### src/rtl/seq_booth_multiplier.sv
// Iterative radix-2 Booth multiplier, one Booth step per clock, signed/unsigned per operation.
// Latency RW+1 cycles from the accept edge to the done pulse; product is registered.
// start is ignored while busy; start during done is accepted back-to-back.
module seq_booth_multiplier #(
    parameter int MW = 8,
    parameter int RW = 8
) (
    input  logic             clk,
    input  logic             rst_n,
    input  logic             start,
    input  logic             signed_mode,
    input  logic [MW-1:0]    m,
    input  logic [RW-1:0]    r,
    output logic             busy,
    output logic             done,
    output logic [MW+RW-1:0] product
);

    localparam int PW = MW + RW + 4;
    localparam int CW = $clog2(RW + 2);

    typedef enum logic [1:0] {IDLE, RUN, DONE} state_t;

    state_t          state;
    logic [PW-1:0]   p;
    logic [MW+1:0]   m_pos;
    logic [MW+1:0]   m_neg;
    logic [CW-1:0]   cnt;

    logic            m_sx;
    logic            r_sx;
    logic [MW+1:0]   upper;
    logic [MW+1:0]   upper_sum;
    logic [PW-1:0]   p_step;

    assign m_sx = signed_mode & m[MW-1];
    assign r_sx = signed_mode & r[RW-1];

    // One Booth step: conditional add/subtract on the upper field, then arithmetic shift.
    always_comb begin
        upper     = p[PW-1 -: MW+2];
        upper_sum = upper;
        case (p[1:0])
            2'b01:   upper_sum = upper + m_pos;
            2'b10:   upper_sum = upper + m_neg;
            default: upper_sum = upper;
        endcase
        p_step = {upper_sum[MW+1], upper_sum, p[RW+1:1]};
    end

    always_ff @(posedge clk or negedge rst_n) begin
        if (!rst_n) begin
            state   <= IDLE;
            p       <= '0;
            m_pos   <= '0;
            m_neg   <= '0;
            cnt     <= '0;
            product <= '0;
        end else begin
            case (state)
                IDLE, DONE: begin
                    if (start) begin
                        // Multiplicand kept at MW+2 bits so negating the most negative value fits.
                        p     <= {{(MW+2){1'b0}}, r_sx, r, 1'b0};
                        m_pos <= {{2{m_sx}}, m};
                        m_neg <= -{{2{m_sx}}, m};
                        cnt   <= CW'(RW + 1);
                        state <= RUN;
                    end else begin
                        state <= IDLE;
                    end
                end
                RUN: begin
                    p   <= p_step;
                    cnt <= cnt - CW'(1);
                    if (cnt == CW'(1)) begin
                        product <= p_step[MW+RW:1];
                        state   <= DONE;
                    end
                end
                default: state <= IDLE;
            endcase
        end
    end

    assign busy = (state == RUN);
    assign done = (state == DONE);

endmodule

### config.mk
export PLATFORM = ihp-sg13g2
export DESIGN_NAME = seq_booth_multiplier
export DESIGN_NICKNAME = d
export VERILOG_FILES = /design/src/rtl/seq_booth_multiplier.sv
export SDC_FILE = /design/constraint.sdc
export NUM_CORES = 1
export LEC_CHECK = 0
export BUFFER_PORTS_ARGS = -buffer_cell sg13g2_buf_4
export CAP_MARGIN = 20
export CORE_MARGIN = 20
export CORE_UTILIZATION = 45
export CTS_CLUSTER_DIAMETER = 50
export DETAILED_ROUTE_END_ITERATION = 12
export PLACE_DENSITY = 0.68
export SLEW_MARGIN = 20
export SYNTH_ARGS = -nofsm -noshare
export SYNTH_HDL_FRONTEND = slang
export SYNTH_SLANG_ARGS = --single-unit
### constraint.sdc
create_clock -name clk -period 2.5 [get_ports clk]
set_clock_uncertainty 0.15 [all_clocks]
set_input_delay 0.375 -clock clk [delete_from_list [all_inputs] [get_ports clk]]
set_output_delay 0.375 -clock clk [all_outputs]
set_load 0.03 [all_outputs]
==> results of run 1 <==
[path summary, 6_finish.rpt]
check                      slack (ns)                       to            startpoint  cells after the start
max in group asynchronous        1.59     m_neg[3]$_DFFE_PN0P_                 rst_n                      3
min                              0.09         p[3]$_DFFE_PN0P_                  r[2]                      3
min in group asynchronous        0.29         p[3]$_DFFE_PN0P_                 rst_n                      2
max reg2reg                      0.43  product[15]$_DFFE_PN0P_      p[0]$_DFFE_PN0P_                     11
max                              0.43  product[15]$_DFFE_PN0P_      p[0]$_DFFE_PN0P_                     11
min reg2reg                      0.13     m_neg[2]$_DFFE_PN0P_  m_neg[2]$_DFFE_PN0P_                      2
[stage by stage]
stage                     hold WS [ns]  cells  power, W  setup slack, ns  cell area, µm²
after global routing           0.07263    365  0.004534           0.3138            6261
after CTS                      0.07842    365  0.004307           0.4345            6261
final                          0.08931    365  0.004278           0.4321            6261
after detailed placement        0.1273    342  0.003545           0.4494            5837
after floorplan                 0.1116    294  0.003109           0.7508            5233
after global placement          0.1231    342  0.003502           0.5477            5837
[cells in the mapped netlist, drive strengths merged]
| cell type | number |
|---|---|
| o21ai | 32 |
| mux2 | 22 |
| a21o | 4 |
| a21oi | 12 |
| or4 | 1 |
| and4 | 1 |
| nand3 | 8 |
| nand2b | 10 |
| buf | 13 |
| nor2 | 15 |
| nor3 | 7 |
| a221oi | 2 |
| inv | 7 |
| nand3b | 1 |
| xor2 | 7 |
| and2 | 8 |
| xnor2 | 13 |
| a22oi | 13 |
| dfrbpq | 58 |
| nand2 | 51 |
| nor2b | 7 |
| nor4 | 2 |
[routing by layer]
metal / up-vias / global-route usage / routed length [µm]
Metal5: - / 0 / 0
Metal4: 0 / 0 / 44
Metal3: 16 / 0.09683 / 3977
Metal2: 987 / 0.1417 / 4674
Metal1: 1201 / - / -
[state kept, by name (all words and copies together) (netlist names)]
name     count
m_pos        9
product     16
state        2
cnt          4
m_neg        8
p           19
[where the power goes]
group / total [W] / switching (W) / internal (W)
clock network: 0.000754 / 0.000266 / 0.000488
registers: 0.00208 / 0.000201 / 0.00188
logic: 0.00144 / 0.000782 / 0.000662
[worst register-to-register path: stages, from the launching register on]
cell and delay (ns):
dfrbpq_1 0.20, nand2b_2 0.13, buf_1 0.16, mux2_2 0.25, o21ai_1 0.17, a221oi_1 0.13
nor3_2 0.14, nand3_1 0.12, a21oi_2 0.10, mux2_1 0.18, xnor2_1 0.11, o21ai_1 0.09
[kinds of logic (layout without fill, tap and decap cells)]
family	Yosys count	count (layout)
AO/OA/AOI/OAI	63	63
AND/OR/NAND/NOR	111	111
multiplexers	22	22
buffers and inverters	20	91
flip-flops	58	58
XOR/XNOR	20	20
[cell type report]
cell class | instances | area share
clock buffer | 17 | 0.06259
clock inverter | 6 | 0.005216
inverter | 7 | 0.006085
multi-input combinational | 216 | 0.3582
sequential | 58 | 0.4538
timing repair buffer | 61 | 0.1142
==> impl_metrics.tcl, run 1 <==
set metrics [dict create \
    status "finished with violations" \
    violations "fanout limit" \
    grt_antenna_before_repair 0 \
    fin_crit_sh 0.8272 \
    cpMaxStageDelayCell "mux2_2" \
    start_util 0.4769 \
    synth_seq_area_share 0.5430 \
    drive_gt1_frac 0.1699 \
    critPathKind "reg2reg" \
    cp_data_arrival_time_ns 2.12 \
    syn-instance-count 294 \
    fmax_ghz 0.4836 \
    holdBufCountCts 0 \
    antenna_left 0 \
    drv_fanout 1 \
    grt_pass1_vias 2352 \
    ios 38 \
    core_area_um2 10970 \
    muxShareOfSynthArea 0.07664 \
    grt_start_max_net_pins 17 \
    cts_resized 0 \
    fin_nets 381 \
    cpMostUsedCell "o21ai_1" \
    synth_area_um2 5233 \
    gp_congestion 0.4967 \
    routed_wl_mm 8.697 \
    hold_viol_final 0 \
    path_delay_family "compound AO/OA/AOI/OAI gates" \
    tightest_slew_ns 0.2668 \
    die_area_um2 21860 \
    synth-compound-area-share 0.1206 \
    end_kind "flop" \
    cts.sinks 58 \
    cts_setup_buffers 0 \
    first_iter_violations 85 \
    drc 0 \
    dpl.hpwl_mm 6.758 \
    critPathMaxStageDelay_ns 0.25 \
    die_x_um 147.8 \
    synth-simple-area-share 0.1758 \
    path_max_fanout 6 \
    max-slew-margin-rel 0.8936 \
    die_y_um 147.8 \
    multiInputGateArea_um2 2243 \
    clockBufferDepth 2 \
    worstSetupStartpointType "flop" \
    rows 27 \
    cap_violations 0 \
    synth_comb_area_leader "simple AND/OR/NAND/NOR gates" \
    final_core_util 0.5706 \
    ys_seq_elements 58 \
    vdd_ir_drop_max_mv 5.541 \
    synthXorXnorAreaFrac 0.05548 \
    wl_per_cell_um 23.83 \
    min_period_ns 2.068 \
    clk_latency_ns 0.33 \
    area_growth_pct 19.66 \
    regArea_um2 2841 \
    numCtsBuffers 17 \
    cts-root-buf "buf_4" \
    hold_class "in2reg" \
    final_max_slew_viol_count 0 \
    grt_pass1_wl_mm 14.18 \
    setup_viol 0 \
    dr.pass1.iters 4 \
    final_cell_mix "58 x dfrbpq_1, 51 x nand2_1, 38 x buf_4" \
    track_usage 0.05831 \
    via_per_inst 6.038 \
    p_leak_nw 332.0 \
    syn_nets 314 \
    htreeDepth 4 \
    synth.distinct_cells 27 \
    rsz0062_at_grt "false" \
    crit_path_cell_trace "nand2b_2 -> buf_1 -> mux2_2 -> o21ai_1 -> a221oi_1 -> nor3_2 -> nand3_1 -> a21oi_2 -> mux2_1 -> xnor2_1 -> o21ai_1" \
    path_buf_inv 1 \
    grt_overflow_total 0 \
    avgSynthCellArea_um2 17.80 \
    synthTopCellsByArea "dfrbpq_1 54%, mux2_1 7.3%, nand2_1 7.1%" \
    powerDensity_nw_per_um2 683.2 \
    critPathRequiredTime_ns 2.55 \
    fill_cells 608 \
    synth_top_area_cell "dfrbpq_1" \
    layout_commonest_cell "dfrbpq_1" \
    portBuffers 37 \
    tritoncts "built" \
    vias 2204 \
    diodes 0 \
    synth_top_area_share 0.5430 \
    n_tap_cell 0 \
    finalSetupTns_ns 0 \
    yosysWarnings 1 \
    clkSlewWorstSetupHoldPaths_ns 0.03 \
]
(Power assumes the default switching activity.)
==> run 2: changes to the inputs <==
--- a/config.mk
+++ b/config.mk
@@ -11,7 +11,7 @@
 export CORE_UTILIZATION = 45
 export CTS_CLUSTER_DIAMETER = 50
 export DETAILED_ROUTE_END_ITERATION = 12
-export PLACE_DENSITY = 0.68
+export PLACE_DENSITY = 0.71
 export SLEW_MARGIN = 20
 export SYNTH_ARGS = -nofsm -noshare
 export SYNTH_HDL_FRONTEND = slang
==> constraint.sdc (replaced) <==
create_clock -name clk -period 1.66 [get_ports clk]
set_clock_uncertainty 0.15 [all_clocks]
set_input_delay 0.249 -clock clk [delete_from_list [all_inputs] [get_ports clk]]
set_output_delay 0.249 -clock clk [all_outputs]
set_load 0.03 [all_outputs]
==> run 2 against run 1 <==
Net effect:
- the run ends with fanout limit, setup timing unresolved
- sequential power rose by 50%
- via count rose by 11%
- count of clock-buffer cells in the layout did not move
- setup slack got worse by 0.67 ns
- final cell count rose by 17%
- combinational power rose by 78%
- critical path depth rose by 1
- clock power rose by 50%
- core utilization rose by 6.0 points
- routed wire length rose by 7.9%
- register-to-register slack got worse by 0.67 ns
- highest routed layer unchanged
- power rose by 59%
==> impl_metrics.tcl, run 2 (same netlist as run 1, synthesis figures left out) <==
set metrics [dict create \
    status "finished with violations" \
    violations "fanout limit, setup timing" \
    cts.sinks 58 \
    drv_fanout 1 \
    layoutNonFillerInstCount 427 \
    crit_path_cell_trace "nand2b_2 -> buf_1 -> a22oi_1 -> and4_2 -> a221oi_1 -> o21ai_1 -> buf_1 -> a21oi_2 -> a21oi_2 -> mux2_1 -> xnor2_1 -> o21ai_1" \
    max-slew-margin-rel 0.9090 \
    rows 27 \
    p_leak_nw 303.3 \
    dpl.hpwl_mm 6.974 \
    largest_register_ffs 19 \
    grt_overflow_total 0 \
    n_tap_cell 0 \
    fmax_ghz 0.5279 \
    clk_latency_ns 0.33 \
    area_growth_pct 32.25 \
    layout_commonest_cell "buf_1" \
    pre_cts_slack_ns -0.1788 \
    final_cell_mix "63 x buf_1, 57 x dfrbpq_1, 51 x nand2_1" \
    die_x_um 147.8 \
    finalSetupTns_ns -1.455 \
    dr.pass1.iters 4 \
    fill_cells 559 \
    largestRegisters "p (19), product (16), m_pos (9)" \
    tightest_slew_ns 0.2282 \
    die_y_um 147.8 \
    grt_pass1_wl_mm 15.24 \
    htreeDepth 4 \
    cp_data_arrival_time_ns 1.94 \
    fin_crit_sh 1.141 \
    wl_per_cell_um 21.98 \
    final_max_slew_viol_count 0 \
    antenna_left 0 \
    clkSlewWorstSetupHoldPaths_ns 0.03 \
    worstSetupStartpointType "flop" \
    fin_ws_ns -0.2342 \
    first_iter_violations 98 \
    cpMaxStageDelayCell "and4_2" \
    setup_viol 10 \
    drive_gt1_frac 0.1710 \
    hold_viol_final 0 \
    via_per_inst 5.731 \
    portBuffers 37 \
    diodes 0 \
    tritoncts "built" \
    min_period_ns 1.894 \
    routed_wl_mm 9.385 \
    path_max_fanout 4 \
    grt_antenna_before_repair 0 \
    numCtsBuffers 17 \
    start_util 0.4769 \
    core_area_um2 10970 \
    die_area_um2 21860 \
    end_kind "flop" \
    crit_path_end "p[16]$_DFFE_PN0P_" \
    max_flop_register "p" \
    track_usage 0.06219 \
    grt_pass1_vias 2528 \
    critPathKind "reg2reg" \
    critPathLaunch "p[0]$_DFFE_PN0P_" \
    gp_congestion 0.4952 \
    rsz0062_at_grt "true" \
    r2r_start "p[0]$_DFFE_PN0P_" \
    powerDensity_nw_per_um2 985.3 \
    cts-root-buf "buf_4" \
    rrSetupSlack_ns -0.23 \
    dp.cells 376 \
    ios 38 \
    grt_start_max_net_pins 17 \
    reg2regPathDepth 12 \
    drc 0 \
    critPathRequiredTime_ns 1.71 \
    vias 2447 \
    cap_violations 0 \
    vdd_ir_drop_max_mv 12.28 \
    critPathMaxStageDelay_ns 0.20 \
    power.total_w 0.006819 \
    r2r_end "p[16]$_DFFE_PN0P_" \
    clockBufferDepth 2 \
    hold_class "in2reg" \
    holdWs_ns 0.04789 \
    fin_nets 443 \
]
[run 2: cell count changes in the layout (fill, tap and decap cells not counted), sizes merged]
cell	delta
dlygate4sd3	+17
buf	+45
[run 2: area by class of cell]
cell class	instances	area (µm²)	share of cell area
Sequential cell	58	2843	0.4109
Multi-Input combinational cell	216	2268	0.3277
Timing Repair Buffer	123	1346	0.1945
Clock buffer	17	391.9	0.05663
Inverter	7	38.10	0.005506
Clock inverter	6	32.66	0.004719
[run 2: worst min-delay path by stage]
| stage | from | to | slack (ns) | depth (start not counted) |
|---|---|---|---|---|
| 2_1_floorplan | m_neg[6]$_DFFE_PN0P_ | m_neg[6]$_DFFE_PN0P_ | 0.11 | 2 |
| 5_1_grt | signed_mode | p[9]$_DFFE_PN0P_ | 0.03 | 4 |
| 6_report | signed_mode | p[9]$_DFFE_PN0P_ | 0.05 | 4 |
| 3_5_place_dp | m_neg[2]$_DFFE_PN0P_ | m_neg[2]$_DFFE_PN0P_ | 0.13 | 2 |
| 4_1_cts | signed_mode | p[9]$_DFFE_PN0P_ | 0.03 | 4 |
| 3_3_place_gp | m_neg[7]$_DFFE_PN0P_ | m_neg[7]$_DFFE_PN0P_ | 0.12 | 2 |
[run 2: power breakdown]
group	switching [W]	internal, W
Combinational	0.00132	0.00124
Sequential	0.000290	0.00283
Clock	0.000400	0.000735
Total	0.00201	0.00481
[run 2: timing repair]
item / CTS / global route
resized for setup: 4 / 4
setup endpoints to repair: 10 / 10
pin swaps: 5 / 4
hold buffers: 17 / 0
endpoints found under the hold margin: 21 / 0
setup buffers: 10 / 3
[run 2: through the flow]
step | instance area [µm²] | util
3_3_place_gp | 6109 | 0.5567
4_1_cts | 6886 | 0.6275
3_5_place_dp | 6109 | 0.5567
5_1_grt | 6920 | 0.6306
2_1_floorplan | 5235 | -
6_report | 6920 | 0.6306
[run 2: per-layer routing]
metal,track usage,vias to the layer above,wire (µm)
Metal5,0,-,0
Metal1,-,1324,-
Metal3,0.09489,41,4090
Metal2,0.1622,1082,5029
Metal4,0,0,265
[run 2: worst max-delay path: cells and delay by family, from the launching register on]
family,cells,cell delay (ns)
AND/OR/NAND/NOR,2,0.34
multiplexers,1,0.17
flip-flops,1,0.18
buffers and inverters,2,0.23
XOR/XNOR,1,0.12
AO/OA/AOI/OAI,6,0.58
==> run 3: changes to the inputs <==
--- a/config.mk
+++ b/config.mk
@@ -5,13 +5,16 @@
 export SDC_FILE = /design/constraint.sdc
 export NUM_CORES = 1
 export LEC_CHECK = 0
+export ABC_AREA = 1
 export BUFFER_PORTS_ARGS = -buffer_cell sg13g2_buf_4
 export CAP_MARGIN = 20
+export CELL_PAD_IN_SITES_DETAIL_PLACEMENT = 0
+export CELL_PAD_IN_SITES_GLOBAL_PLACEMENT = 2
 export CORE_MARGIN = 20
-export CORE_UTILIZATION = 45
+export CORE_UTILIZATION = 38
 export CTS_CLUSTER_DIAMETER = 50
 export DETAILED_ROUTE_END_ITERATION = 12
-export PLACE_DENSITY = 0.71
+export PLACE_DENSITY = 0.83
 export SLEW_MARGIN = 20
 export SYNTH_ARGS = -nofsm -noshare
 export SYNTH_HDL_FRONTEND = slang
==> constraint.sdc (replaced) <==
create_clock -name clk -period 2.1 [get_ports clk]
set_clock_uncertainty 0.15 [all_clocks]
set_input_delay 0.315 -clock clk [delete_from_list [all_inputs] [get_ports clk]]
set_output_delay 0.315 -clock clk [all_outputs]
set_load 0.03 [all_outputs]
==> run 3 against run 2 <==
Net effect:
- the run ends with fanout limit unresolved
- final cell count decreased by 7.0%
- cell area decreased by 10%
- sequential cell count unchanged
- critical path depth decreased by 7
- die area increased by 12%
- synthesized cell count increased by 9.5%
- power decreased by 24%
- combinational power decreased by 29%
- routed wire length decreased by 4.3%
- critical path type is now reg2out
- critical endpoint is now busy
==> impl_metrics.tcl, run 3 <==
set metrics [dict create \
    status "finished with violations" \
    violations "fanout limit" \
    grt_start_max_net_pins 17 \
    gp_congestion 0.4614 \
    antenna_left 0 \
    die_area_um2 24460 \
    drive_gt1_frac 0.1738 \
    n_tap_cell 0 \
    setup_viol 0 \
    holdBufCountCts 0 \
    synth_area_um2 5147 \
    diodes 0 \
    grt_antenna_before_repair 0 \
    die_x_um 156.4 \
    crit_path_cell_trace "inv_1 -> nor2_1 -> buf_1 -> buf_1 -> buf_4" \
    synth_seq_area_share 0.5520 \
    layout_commonest_cell "nand2_1" \
    hold_viol_final 0 \
    grt_overflow_total 0 \
    cts-root-buf "buf_4" \
    grt_pass1_wl_mm 14.75 \
    htreeDepth 4 \
    holdWs_ns 0.02978 \
    rsz0062_at_grt "false" \
    max_flop_register "p" \
    cpMaxStageDelayCell "nor2_1" \
    routed_wl_mm 8.981 \
    syn-instance-count 322 \
    cts_resized 0 \
    drc 0 \
    critPathKind "reg2out" \
    fill_cells 791 \
    max-slew-margin-rel 0.8870 \
    vias 2207 \
    core_area_um2 13170 \
    fmax_ghz 0.5716 \
    vdd_ir_drop_max_mv 12.45 \
    portBuffers 37 \
    cts.sinks 58 \
    die_y_um 156.4 \
    first_iter_violations 70 \
    synth_top_area_cell "dfrbpq_1" \
    tritoncts "built" \
    via_per_inst 5.559 \
    cpMostUsedCell "buf_1" \
    finalSetupTns_ns 0 \
    wl_per_cell_um 22.62 \
    numCtsBuffers 17 \
    tightest_slew_ns 0.2833 \
    synth.distinct_cells 22 \
    ys_seq_elements 58 \
    synth.most_common_cell "nand2_1" \
    critPathMaxStageDelay_ns 0.21 \
    ios 38 \
    grt_pass1_vias 2388 \
    synth_flop_cell "dfrbpq_1" \
    dr.pass1.iters 4 \
    syn_nets 342 \
    synthTopCellsByArea "dfrbpq_1 55%, o21ai_1 9.5%, nand2_1 9.3%" \
    dpl.hpwl_mm 7.126 \
    clockBufferDepth 2 \
    area_growth_pct 20.55 \
    path_max_fanout 8 \
    largestRegisters "p (19), product (16), m_pos (9)" \
    cts_setup_buffers 0 \
    start_util 0.3908 \
    cp_data_arrival_time_ns 1.28 \
    final_cell_mix "66 x nand2_1, 58 x dfrbpq_1, 54 x o21ai_1" \
    avgSynthCellArea_um2 15.99 \
    clk_latency_ns 0.32 \
    fin_nets 413 \
    min_period_ns 1.750 \
    drv_fanout 1 \
    largest_register_ffs 19 \
    fin_crit_sh 0.8331 \
    synth_top_area_share 0.5520 \
    netlist_top_cells_count "66 x nand2_1, 58 x dfrbpq_1, 54 x o21ai_1, 40 x inv_1, 18 x nand3_1" \
    cap_violations 0 \
    worstSetupStartpointType "flop" \
    end_kind "primary output" \
    hold_class "in2reg" \
    track_usage 0.05399 \
    rows 30 \
    p_leak_nw 472.4 \
    yosysWarnings 1 \
    powerDensity_nw_per_um2 832.5 \
    critPathRequiredTime_ns 1.63 \
    final_max_slew_viol_count 0 \
    clkSlewWorstSetupHoldPaths_ns 0.03 \
]
==> run 3: changes by cell type after synthesis, moves of 7 or more <==
cell,delta
nand2b_1,-7
nand2_1,+15
o21ai_1,+22
nand3_1,+10
inv_1,+33
nand2_2,+13
and2_1,-8
mux2_1,-14
==> run 3: critical path: cells and delay by family, from the launching register on <==
kind / cells / cell delay [ns]
and+or+nand+nor: 1 / 0.21
buffers and inverters: 4 / 0.58
DFF: 1 / 0.18
==> run 3: final timing paths <==
check / from / endpoint / slack (ns) / depth (start not counted)
worst max register to register: p[1]$_DFFE_PN0P_ / p[16]$_DFFE_PN0P_ / 0.39 / 18
worst max-delay path: state[0]$_DFFE_PN0P_ / busy / 0.35 / 5
max in group asynchronous: rst_n / p[16]$_DFFE_PN0P_ / 1.23 / 3
worst min-delay path: m[7] / m_neg[7]$_DFFE_PN0P_ / 0.03 / 3
min in group asynchronous: rst_n / product[1]$_DFFE_PN0P_ / 0.06 / 1
worst min register to register: cnt[3]$_DFFE_PN0P_ / cnt[3]$_DFFE_PN0P_ / 0.14 / 1
==> run 3: layout make-up <==
type / count / area (µm²) / share of cell area
flip-flops and latches: 58 / 2841 / 0.4579
multi-input cells: 211 / 1970 / 0.3175
repair buffers: 64 / 740.3 / 0.1193
clock buffers: 17 / 391.9 / 0.06316
inverters: 41 / 228.6 / 0.03684
clock inverters: 6 / 32.66 / 0.005263
==> run 3: layer usage <==
layer | vias up | track usage | wire (µm)
Metal2 | 950 | 0.1369 | 5066
Metal4 | 0 | 0 | 58
Metal5 | - | 0 | 0
Metal1 | 1245 | - | -
Metal3 | 12 | 0.08514 | 3856
==> run 3: kinds of logic (layout without fill, tap and decap cells) <==
family | after synthesis | after routing | share of synthesized area
AO/OA/AOI/OAI | 73 | 73 | 0.1339
XOR/XNOR | 14 | 14 | 0.03948
buffers and inverters | 53 | 128 | 0.06521
flip-flops | 58 | 58 | 0.5520
multiplexers | 7 | 7 | 0.02468
AND/OR/NAND/NOR | 117 | 117 | 0.1847
==> run 3: power by group <==
part / internal [W] / total [W] / switching (W)
logic: 0.000743 / 0.00182 / 0.00108
clock network: 0.000580 / 0.000903 / 0.000323
registers: 0.00224 / 0.00244 / 0.000203
==> run 3: metrics by stage <==
stage	util	instance area (µm²)	setup WS (ns)	power, W	instances
2_1_floorplan	-	5147	0.5425	0.003769	322
3_3_place_gp	0.4388	5781	0.4536	0.004285	374
3_5_place_dp	0.4388	5781	0.3832	0.004311	374
4_1_cts	0.4711	6205	0.3237	0.005234	397
5_1_grt	0.4711	6205	0.2036	0.005511	397
6_report	0.4711	6205	0.3505	0.005166	397
